## config.mk

```make
export PLATFORM = asap7
export DESIGN_NAME = exe_div_unit
export DESIGN_NICKNAME = d
export VERILOG_FILES = /design/src/rtl/exe_div_unit.sv
export SDC_FILE = /design/constraint.sdc
export NUM_CORES = 1
export LEC_CHECK = 0
export ABC_AREA = 1
export BUFFER_PORTS_ARGS = -buffer_cell BUFx2_ASAP7_75t_R
export CAP_MARGIN = 40
export CORE_MARGIN = 1
export CORE_UTILIZATION = 25
export CORNER = BC
export DETAILED_ROUTE_END_ITERATION = 16
export SYNTH_ARGS = -nofsm -noshare
export SYNTH_HDL_FRONTEND = slang
export SYNTH_SLANG_ARGS = --single-unit
```

## constraint.sdc

```tcl
# times in ps, capacitances in fF
create_clock -name clk -period 440 [get_ports clk]
set_input_delay 44 -clock clk [delete_from_list [all_inputs] [get_ports clk]]
set_output_delay 44 -clock clk [all_outputs]
set_load 2 [all_outputs]
```

## src/rtl/exe_div_unit.sv

```systemverilog
// Iterative radix-2 restoring divider for DIV/DIVU in the EXE stage.
// One quotient bit per clock; result {Q,R} is registered on entry to DONE.
module exe_div_unit #(
    parameter int DATA_W = 32,
    parameter int CNT_W  = 6
) (
    input  logic                  clk,
    input  logic                  resetn,
    input  logic                  div_start,
    input  logic                  div_signed,
    input  logic [DATA_W-1:0]     div_dividend,
    input  logic [DATA_W-1:0]     div_divisor,
    input  logic                  div_cancel,
    output logic                  div_busy,
    output logic                  div_finish,
    output logic [2*DATA_W-1:0]   div_result,
    output logic [1:0]            div_state_o
);

    // Handshake: div_start is accepted only in IDLE (busy=0) without a same-cycle cancel;
    // div_finish is a single-cycle valid pulse with no ready, and a start while busy is dropped.

    typedef enum logic [1:0] {
        S_IDLE = 2'd0,
        S_CALC = 2'd1,
        S_DONE = 2'd2
    } state_e;

    localparam logic [DATA_W-1:0] ONE_D = DATA_W'(1);
    localparam logic [CNT_W-1:0]  ONE_C = CNT_W'(1);
    localparam logic [CNT_W-1:0]  LAST  = CNT_W'(DATA_W - 1);

    state_e               state_q, state_d;
    logic [DATA_W-1:0]    dvd_q, dvd_d;
    logic [DATA_W-1:0]    dvs_q, dvs_d;
    logic [DATA_W:0]      rem_q, rem_d;
    logic [CNT_W-1:0]     cnt_q, cnt_d;
    logic                 q_neg_q, q_neg_d;
    logic                 r_neg_q, r_neg_d;
    logic                 dz_q, dz_d;
    logic [2*DATA_W-1:0]  result_q, result_d;

    logic                 start_ok;
    logic                 dvd_neg, dvs_neg;
    logic [DATA_W:0]      rem_sh, diff, rem_step;
    logic                 q_bit;
    logic [DATA_W-1:0]    quo_step;
    logic [DATA_W-1:0]    q_fix, r_fix;

    assign start_ok = div_start & ~div_cancel;
    assign dvd_neg  = div_signed & div_dividend[DATA_W-1];
    assign dvs_neg  = div_signed & div_divisor[DATA_W-1];

    // dvd_q doubles as the quotient register: dividend bits leave at the top, quotient bits enter at the bottom.
    assign rem_sh   = {rem_q[DATA_W-1:0], dvd_q[DATA_W-1]};
    assign diff     = rem_sh - {1'b0, dvs_q};
    assign q_bit    = ~diff[DATA_W];
    assign rem_step = q_bit ? diff : rem_sh;
    assign quo_step = {dvd_q[DATA_W-2:0], q_bit};

    // Divide by zero forces Q to all ones; R naturally returns the raw dividend after sign correction.
    assign q_fix = dz_q ? {DATA_W{1'b1}} : (q_neg_q ? (~quo_step + ONE_D) : quo_step);
    assign r_fix = r_neg_q ? (~rem_step[DATA_W-1:0] + ONE_D) : rem_step[DATA_W-1:0];

    always_comb begin
        state_d  = state_q;
        dvd_d    = dvd_q;
        dvs_d    = dvs_q;
        rem_d    = rem_q;
        cnt_d    = cnt_q;
        q_neg_d  = q_neg_q;
        r_neg_d  = r_neg_q;
        dz_d     = dz_q;
        result_d = result_q;
        case (state_q)
            S_IDLE: begin
                if (start_ok) begin
                    state_d = S_CALC;
                    dvd_d   = dvd_neg ? (~div_dividend + ONE_D) : div_dividend;
                    dvs_d   = dvs_neg ? (~div_divisor + ONE_D) : div_divisor;
                    q_neg_d = dvd_neg ^ dvs_neg;
                    r_neg_d = dvd_neg;
                    dz_d    = (div_divisor == '0);
                    rem_d   = '0;
                    cnt_d   = '0;
                end
            end
            S_CALC: begin
                dvd_d = quo_step;
                rem_d = rem_step;
                cnt_d = cnt_q + ONE_C;
                if (cnt_q == LAST) begin
                    state_d  = S_DONE;
                    result_d = {q_fix, r_fix};
                end
            end
            S_DONE: begin
                state_d = S_IDLE;
            end
            default: begin
                state_d = S_IDLE;
            end
        endcase
        if (div_cancel) begin
            state_d  = S_IDLE;
            result_d = result_q;
        end
    end

    always_ff @(posedge clk or negedge resetn) begin
        if (!resetn) begin
            state_q  <= S_IDLE;
            dvd_q    <= '0;
            dvs_q    <= '0;
            rem_q    <= '0;
            cnt_q    <= '0;
            q_neg_q  <= 1'b0;
            r_neg_q  <= 1'b0;
            dz_q     <= 1'b0;
            result_q <= '0;
        end else begin
            state_q  <= state_d;
            dvd_q    <= dvd_d;
            dvs_q    <= dvs_d;
            rem_q    <= rem_d;
            cnt_q    <= cnt_d;
            q_neg_q  <= q_neg_d;
            r_neg_q  <= r_neg_d;
            dz_q     <= dz_d;
            result_q <= result_d;
        end
    end

    assign div_busy    = (state_q != S_IDLE);
    assign div_finish  = (state_q == S_DONE) & ~div_cancel;
    assign div_result  = result_q;
    assign div_state_o = state_q;

endmodule

```

### Word-level counts from Yosys, hierarchy flattened

Index checks and enable logic that the tools add are counted.

* flip-flop bits (word level): 171
* output and inout bits: 68

* $add $sub $neg: 6
* equal/unequal tests: 6
* multiplexer cells: 16
* bitwise gates (word level): 11
* reduce and logical (&&, ||, !) cells: 8

Operators by type and width (count)
* $mux 32: 8
* $add 32x1->32 const B: 4
* $not 32->32: 4
* $pmux 32 s2: 2
* $sub 33x32->33: 1
* $logic_not 32->1: 1
* $pmux 6 s2: 1
* $add 6x1->6 const B: 1
* $eq 6x5->1 const B: 1
* $mux 2: 3
* $mux 6: 1
* $ne 3x3->1 const B: 2
* $reduce_and 2->1: 3
* $and 1x1->1: 4
* $pmux 2 s2: 1
* $reduce_bool 2->1: 2
* $reduce_and 3->1: 1
* $eq 2x1->1 const B: 1
* $eq 2x2->1 const B: 1
* $logic_not 2->1: 1
* $ne 2x2->1 const B: 1
* $not 1->1: 2
* $xor 1x1->1: 1

### Logic depth before layout (Yosys ltp)

Gate-level depths: netlist of run 1.

* depth in word-level cells: 6
* gate-level depth with buffers: 24
* depth with buffers taken out: 22

### Worst setup path before layout of run 1

OpenSTA, ideal clock, no wires.

* path kind: reg2reg
* from: register dvd_q[31]
* to: register result_q[22], in the netlist div_result[22]
* arrival time: 364.7 ps
* data required time: 425.1 ps
* setup slack: 60.4 ps
* cell stages (with the launch flop): 23
* buffers on the path: 2
* cells stage by stage: DFFASRHQNx1 > INVx1 > NOR2x1 > FAx1 > INVx1 > NOR2x1 > OAI21x1 > OAI21x1 > NAND2x1 > AOI21x1 > OAI21x1 > BUFx6f > BUFx6f > AOI21x1 > NOR2x1 > NAND2x2 > NOR2x1 > INVx2 > NOR2x1 > AOI21x1 > OA21x2 > OAI21x1 > NAND2x1

* word-level cells in the longest chain between the ends: 5

RTL lines
* from (decl): RTL line 34 `logic [DATA_W-1:0] dvd_q, dvd_d;`
* from (signal assigned): RTL line 123 `dvd_q <= dvd_d;`
* $sub 33x32->33: RTL line 56 `assign diff = rem_sh - {1'b0, dvs_q};`
* $mux 32 *: RTL line 58 `assign rem_step = q_bit ? diff : rem_sh;`
* $not 32->32: RTL line 63 `assign r_fix = r_neg_q ? (~rem_step[DATA_W-1:0] + ONE_D) : rem_step[DATA_W-1:0];`
* $add 32x1->32: RTL line 63
* $mux 32 *: RTL line 63
* to (signal assigned): RTL line 130 `result_q <= result_d;`
* to (decl): RTL line 41 `logic [2*DATA_W-1:0] result_q, result_d;`

Mark *: on every way between the ends. The rest lies on a longest branch, timed or not.
A chain may end at the register's enable or synchronous reset.

### Final worst setup path of run 1

* from: register dvd_q[31]
* to: register result_q[31], in the netlist div_result[31]

The elaborated chain is that of the path after synthesis.

==> qor_table.md, run 1 <==
| Metric | This run |
| --- | --- |
| Status | finished, final reports clean |
| Smallest setup slack after layout | 25.8 ps |
| Post-Syn Instances | 1862 |
| Final hold viol count | 0 |
| Worst r2r dst | div_result[31] |
| Number of max-slew violations in the final report | 0 |
| Portion of synthesized cell area occupied by the leading cell type | 28.6% |
| Largest area contributor in the netlist | DFFASRHQNx1 |
| Fmax | 2410 MHz |
| All-Layer GR Usage | 6.64% |
| Relative max-transition margin | 49.3% |
| Via density per instance | 6.76 |
| Total placed cells including tap cells | 2392 |
| Initial cell density of the core | 25.2% |
| Worst reg-to-reg path cell count | 22 |
| Pin slew with the least headroom to its limit | 162 ps |
| IR Drop Worst-Case VDD | 7.35 mV |
| Worst hold margin | 5.12 ps |
| Number of remaining DRC errors | 0 |
| R2R Setup Slk | 26 ps |
| TritonCTS Buffers | 17 |
| Later-pin clock latency in the skew report | 63 ps |
| CTS HTree Levels | 4 |
| Sequential area share after synthesis | 28.6% |
| M3 Routed Length | 2.52 mm |
| Area enclosed by the die boundary | 0.00103 mm2 |
| Clock root buffer | BUFx8 |
| Residual antenna-violating net count after detailed routing | 0 |
| Last weighted congestion value of the routability-driven placer | 0.594 |
| Fraction of synthesis flops using an asynchronous set or reset pin | 100% |
| Commonest cells post-synth | INVx1 (260), NOR2x1 (244), NAND2x1 (233) |
| Buffers & Inverters on Critical Path | 4 |
| Critical path's slowest cell | DFFASRHQNx1 |
| DR iter-0 viols | 384 |
| Grt ovf | 0 |
| Average size of a mapped cell | 0.122 um2 |
| Share of final-layout standard cells stronger than drive strength 1 | 23.3% |
| Critical path data arrival time | 459 ps |
| Required time at the worst-slack endpoint | 485 ps |
| Clock Pin Slew Worst Setup and Hold Paths | 12 ps |
| Multi-input gate area in the final layout | 143 um2 |
| Hold Startpoint | div_dividend[26] |
| P&R area growth vs syn | 13.0% |
| Count of port buffers added during placement | 136 |
| Setup WS pre-CTS | 28.0 ps |
| Number of instances resized during post-cts repair | 0 |
| Total via count in the routed design | 16.4k |
| Minimum clock period after layout | 414 ps |
| Warnings from Yosys | 1 |
| Core area | 901 um2 |
| Filler instances | 4308 |
| Final worst clock skew | 6.47 ps |
| Yosys cell types | 42 |
| Post-synth design cell area | 227 um2 |
| Core Rows | 111 |
| Critical Path Source | dvd_q[31] |
| Maximum capacitance violations | 0 |
| Type of the most critical hold path | in -> reg |
| Cells along the critical path | INVx1 > NOR2x1 > FAx1 > INVx1 > NOR2x1 > OAI21x1 > OAI21x1 > NAND2x1 > AOI21x1 > OAI21x1 > NAND2x2 > BUFx6f > NAND2x1 > OAI21x1 > NOR2x1 > NAND2x2 > NOR2x1 > AOI21x1 > INVx1 > AOI21x1 > OAI21x1 > NAND2x1 |
| Wire length of the first global-routing pass | 8.56 mm |
| Placed Instance Area | 248 um2 |
| Aggregate negative setup slack | 0 ps |
| Fin area | 256 um2 |
| Drt wl/cell | 2.33 um |
| Critical register-to-register path startpoint | dvd_q[31] |
| Detailed placer's ending HPWL | 4.67 mm |
| Fraction of the core area covered by cells at the end of the flow | 28.4% |
| Register cell area after layout | 64.8 um2 |
| Top post-synthesis cells by area | DFFASRHQNx1 (29%), NOR2x1 (9.4%), NAND2x1 (9.0%), XOR2x2 (7.6%), AOI21x1 (6.9%) |
| Clock tree buffer depth | 2 |
| Pwr Total | 5.20 mW |
| Power Density | 20300 mW/mm2 |
| Worst Setup End Kind | register |
| Setup repair after global routing missed its margin | no |
| CTS Sinks | 171 |
| Total of flip-flops plus latches after synthesis | 171 |
| Static leakage power | 149 nW |
| Critical path destination | div_result[31] |
| Most prevalent standard cell on the critical path | OAI21x1 |
| M2 Routed Length | 2.55 mm |
| Via count of the first global-routing pass | 14.7k |
| Delay of the slowest critical-path stage | 43 ps |
| ANT cells | 0 |
| Routed wire length on M4 | 489 um |
| Finish-stage setup viols | 0 |
| Final layout net count | 2210 |
| Vertical die dimension | 32.1 um |
| Number of cells in the finished layout apart from fillers | 2430 |
| Main flop type after synthesis | DFFASRHQNx1 |
| Largest delay contributor family on the critical path | simple AND/OR/NAND/NOR gates |
| Count of TritonRoute iterations in the first routing pass | 4 |
| I/O pins | 137 |
| Classification of the worst setup path | reg -> reg |
| DRT Wirelength | 5.67 mm |
| Clock tree from TritonCTS | done |
| Dominant cell by count in the synthesized netlist | INVx1 |
| Startpoint class of the critical path | register |
| Max Fanout on Critical Path | 35 |
| Final Cycle Share | 94.1% |
| Maximum number of pins on one net before global-route repair | 66 |
| Crit. path cell count | 22 |
| Die X-Extent | 32.1 um |
==> power by group <==
part	total [mW]	internal (mW)	switching [mW]
clock network	0.732	0.480	0.252
logic	3.69	1.42	2.27
registers	0.783	0.621	0.162
total	5.20	2.52	2.68
==> worst register-to-register path, delay by kind of cell, from the launching register on <==
kind	cells	stage delay, ps
flip-flops	1	43
buffers and inverters	4	68
AO/OA/AOI/OAI	8	113
AND/OR/NAND/NOR	9	145
adder cells (fa/ha/maj)	1	27
==> registers in the layout, indices dropped and copies added (netlist names) <==
name,flops
div_state_o,2
dvd_q,32
div_result,64
rem_q,32
dvs_q,32
r_neg_q,1
dz_q,1
cnt_q,6
q_neg_q,1
==> what timing repair did <==
item / CTS / global route
setup buffers: 0 / 4
setup endpoints to repair: 0 / 1
hold endpoints to repair: 16 / 0
hold buffers: 3 / 0
==> logic make-up after synthesis <==
group                      Yosys count  share of synthesized area [%]
buffers and inverters              355                           8.53
adders and majority gates            1                         0.0900
other                                1                         0.0193
DFF                                171                           28.6
AOI/OAI and AO/OA                  545                           26.1
xor gates and xnor gates           151                           10.7
and+or+nand+nor                    638                           26.0
==> layer usage <==
layer	part of all wire (%)	vias to the layer above	track usage (%)
M1	-	6394	-
M2	45	9164	17.3
M3	44	757	12.1
M4	8.6	101	2.07
M5	1.9	0	1.14
M6	0	0	0
M7	0	-	0
==> worst min path at each step <==
stage / to / cells after the start
floorplan: cnt_q[0] / 0
CTS: dvd_q[26] / 4
detailed placement: cnt_q[5] / 1
global placement: cnt_q[5] / 1
finish: dvd_q[26] / 4
global route: dvd_q[26] / 4
==> layout make-up <==
| type | count | share of cell area [%] |
|---|---|---|
| Clock buffer | 29 | 2.91 |
| Clock inverter | 2 | 0.0682 |
| Inverter | 269 | 4.64 |
| Multi-Input combinational cell | 1335 | 55.7 |
| Sequential cell | 171 | 25.3 |
| Tap cell | 278 | 3.16 |
| Tie cell | 171 | 2.92 |
| Timing Repair Buffer | 175 | 5.37 |
==> placed cells by master, fill, tap and decap left out, types with 9 or more instances in the layout <==
master,n
INVx2,9
XNOR2x2,39
AND2x2,44
OA21x2,49
NOR2x2,10
INVx1,260
BUFx16f,16
XOR2x2,108
NAND2x2,10
AOI22x1,18
AOI21x1,135
OAI21x1,131
AND3x1,37
TIEHIx1,171
BUFx2,141
OR2x2,14
AO21x1,156
BUFx3,31
OR4x1,11
NAND2x1,233
AO32x1,35
DFFASRHQNx1,171
NAND3x1,12
NOR2x1,243
No activity file was read; power rests on OpenSTA's default activity.
==> run 2: changes to the inputs <==
- ABC_AREA: 1 -> not set
- SLEW_MARGIN: not set -> 20
- clock period: 440 -> 369 ps (I/O delays scaled with it)
==> qor_table.md, run 2 <==
| Metric | This run | vs previous |
| --- | --- | --- |
| Main flop type after synthesis | DFFASRHQNx1 | unchanged |
| Final hold viol count | 0 | unchanged |
| Final Cycle Share | 111% | was 94.1% |
| Grt ovf | 0 | unchanged |
| DR iter-0 viols | 372 | was 384 |
| Finish-stage setup viols | 52 | was 0 |
| Maximum capacitance violations | 0 | unchanged |
| Worst Setup End Kind | register | unchanged |
| Later-pin clock latency in the skew report | 64 ps | was 63 ps |
| Post-synth design cell area | 213 um2 | was 227 um2 |
| Wire length of the first global-routing pass | 8.70 mm | was 8.56 mm |
| Status | complete, but fails checks | was finished, final reports clean |
| Post-Syn Instances | 1585 | was 1862 |
| Core area | 842 um2 | was 901 um2 |
| Critical Path Source | rem_q[17] | was dvd_q[31] |
| Worst r2r dst | div_result[31] | unchanged |
| TritonCTS Buffers | 17 | unchanged |
| Total via count in the routed design | 17.5k | was 16.4k |
| Clock tree from TritonCTS | done | unchanged |
| Clock tree buffer depth | 2 | unchanged |
| Dominant cell by count in the synthesized netlist | DFFASRHQNx1 | was INVx1 |
| Critical path data arrival time | 455 ps | was 459 ps |
| Setup repair after global routing missed its margin | yes | was no |
| Power Density | 9410 mW/mm2 | was 20300 mW/mm2 |
| CTS HTree Levels | 4 | unchanged |
| Sequential area share after synthesis | 30.4% | was 28.6% |
| Share of final-layout standard cells stronger than drive strength 1 | 49.7% | was 23.3% |
| Detailed placer's ending HPWL | 4.71 mm | was 4.67 mm |
| Filler instances | 3978 | was 4308 |
| Fin area | 272 um2 | was 256 um2 |
| Minimum clock period after layout | 410 ps | was 414 ps |
| Relative max-transition margin | 46.4% | was 49.3% |
| Required time at the worst-slack endpoint | 415 ps | was 485 ps |
| Final worst clock skew | 6.87 ps | was 6.47 ps |
| Setup WS pre-CTS | -53.9 ps | was 28.0 ps |
| Smallest setup slack after layout | -40.5 ps | was 25.8 ps |
| Average size of a mapped cell | 0.135 um2 | was 0.122 um2 |
| I/O pins | 137 | unchanged |
| Area enclosed by the die boundary | 974 um2 | was 0.00103 mm2 |
| ANT cells | 0 | unchanged |
| Multi-input gate area in the final layout | 137 um2 | was 143 um2 |
| Count of TritonRoute iterations in the first routing pass | 4 | unchanged |
| Fmax | 2440 MHz | was 2410 MHz |
| Clock Pin Slew Worst Setup and Hold Paths | 14 ps | was 12 ps |
| Core Rows | 107 | was 111 |
| Maximum number of pins on one net before global-route repair | 52 | was 66 |
| Commonest cells post-synth | DFFASRHQNx1 (171), INVx1 (145), XNOR2x2 (135) | was INVx1 (260), NOR2x1 (244), NAND2x1 (233) |
| Startpoint class of the critical path | register | unchanged |
| Portion of synthesized cell area occupied by the leading cell type | 30.4% | was 28.6% |
| Via density per instance | 7.16 | was 6.76 |
| Die X-Extent | 31.2 um | was 32.1 um |
| Number of remaining DRC errors | 0 | unchanged |
| Last weighted congestion value of the routability-driven placer | 0.594 | about the same |
| Most frequent standard cell in the layout excluding fill and tap cells | BUFx3 | was INVx1 |
| Residual antenna-violating net count after detailed routing | 0 | unchanged |
| Warnings from Yosys | 1 | unchanged |
| Count of port buffers added during placement | 136 | unchanged |
| Type of the most critical hold path | in -> async | was in -> reg |
| IR Drop Worst-Case VDD | 4.72 mV | was 7.35 mV |
| Critical register-to-register path startpoint | rem_q[17] | was dvd_q[31] |
| DRT Wirelength | 5.81 mm | was 5.67 mm |
| Placed Instance Area | 261 um2 | was 248 um2 |
| Final layout net count | 2239 | was 2210 |
| Drt wl/cell | 2.37 um | was 2.33 um |
| R2R Setup Slk | -41 ps | was 26 ps |
| Worst reg-to-reg path cell count | 15 | was 22 |
| Max Fanout on Critical Path | 7 | was 35 |
| Fraction of synthesis flops using an asynchronous set or reset pin | 100% | unchanged |
| P&R area growth vs syn | 27.5% | was 13.0% |
| Via count of the first global-routing pass | 15.7k | was 14.7k |
| Number of flip-flops in the largest register | 64 | unchanged |
| Classification of the worst setup path | reg -> reg | unchanged |
| Initial cell density of the core | 25.3% | was 25.2% |
| Yosys cell types | 40 | was 42 |
| Total of flip-flops plus latches after synthesis | 171 | unchanged |
| Largest area contributor in the netlist | DFFASRHQNx1 | unchanged |
| All-Layer GR Usage | 7.10% | was 6.64% |
| Failing checks | negative setup slack |  |
| Top post-synthesis cells by area | DFFASRHQNx1 (30%), XNOR2x2 (10%), OA21x2 (5.6%), AND2x2 (4.8%), AO21x1 (4.6%) | was DFFASRHQNx1 (29%), NOR2x1 (9.4%), NAND2x1 (9.0%), XOR2x2 (7.6%), AOI21x1 (6.9%) |
| Top library cells by usage in the layout, fill and taps aside | BUFx3 (321), DFFASRHQNx1 (171), TIEHIx1 (171), BUFx2 (152), INVx1 (145) | was INVx1 (260), NOR2x1 (243), NAND2x1 (233), DFFASRHQNx1 (171), TIEHIx1 (171) |
| Static leakage power | 186 nW | was 149 nW |
| CTS Sinks | 171 | unchanged |
| Number of max-slew violations in the final report | 0 | unchanged |
| Clock root buffer | BUFx8 | unchanged |
| Pin slew with the least headroom to its limit | 172 ps | was 162 ps |
| Vertical die dimension | 31.2 um | was 32.1 um |
| Register cell area after layout | 64.8 um2 | unchanged |
[run 2: how the worst max path moves through the flow]
stage / end / slack, ps / depth (start not counted)
detailed placement: dvd_q[31] / -54 / 14
finish: div_result[31] / -41 / 15
global placement: div_result[21] / -49 / 16
global route: div_result[28] / -48 / 17
floorplan: div_result[26] / -53 / 17
CTS: div_result[31] / -40 / 17
[run 2: layout make-up]
class,instances,share of cell area (%)
Sequential cell,171,23.8
Clock buffer,23,2.26
Inverter,145,2.33
Multi-Input combinational cell,1173,50.3
Tap cell,268,2.87
Clock inverter,8,0.257
Timing Repair Buffer,490,15.3
Tie cell,171,2.75
[run 2: routing by layer]
layer	GRT usage [%]	wire length [um]	up-vias
M3	13.6	2700	977
M2	17.5	2410	9776
M6	0	0	0
M1	-	-	6658
M4	2.06	557	120
M5	1.50	143	0
M7	0	0	-
[run 2: logic make-up after synthesis]
| family | Yosys count | synth area share, % |
|---|---|---|
| DFF | 171 | 30.4 |
| and+or+nand+nor | 483 | 21.3 |
| buffers and inverters | 241 | 6.27 |
| xor gates and xnor gates | 160 | 12.0 |
| adders and majority gates | 8 | 0.526 |
| AOI/OAI and AO/OA | 521 | 29.5 |
| other | 1 | 0.0205 |
[run 2: critical path: stages (launching register included)]
cell and delay, ps:
DFFASRHQNx1 54, XNOR2x2 30, AND2x2 15, AO32x1 25, NAND3x1 18, AND4x1 28, OA21x2 23, XNOR2x2 30
BUFx6f 16, OR4x1 31, AO22x2 23, OR5x1 30, BUFx3 16, OAI21x1 10, OA31x2 20, AND3x1 17
[run 2: report_power, final]
part	internal, mW	switching (mW)
sequential	0.621	0.103
clock	0.483	0.318
combinational	0.583	0.452
[run 2: what timing repair did]
action                                  CTS  global route
pin swaps                                13             9
hold buffers                             17             0
gates cloned                              2             0
resized for setup                        16            12
setup buffers                            11             8
endpoints found under the hold margin    57             0
endpoints found under the setup margin   53            58
[run 2: per-stage QoR]
step | hold slack (ps) | utilization [%] | cells | power (mW) | TNS [ps]
4_1_cts | 0.223 | 32.1 | 2441 | 2.56 | -1186
6_report | 2.13 | 32.3 | 2449 | 2.56 | -1316
3_3_place_gp | 38.5 | 31.0 | 2380 | 1.74 | -1624
2_1_floorplan | 20.0 | - | 1755 | 1.48 | -1748
3_5_place_dp | 38.7 | 31.0 | 2380 | 1.75 | -1655
5_1_grt | 1.10 | 32.3 | 2449 | 2.63 | -1700
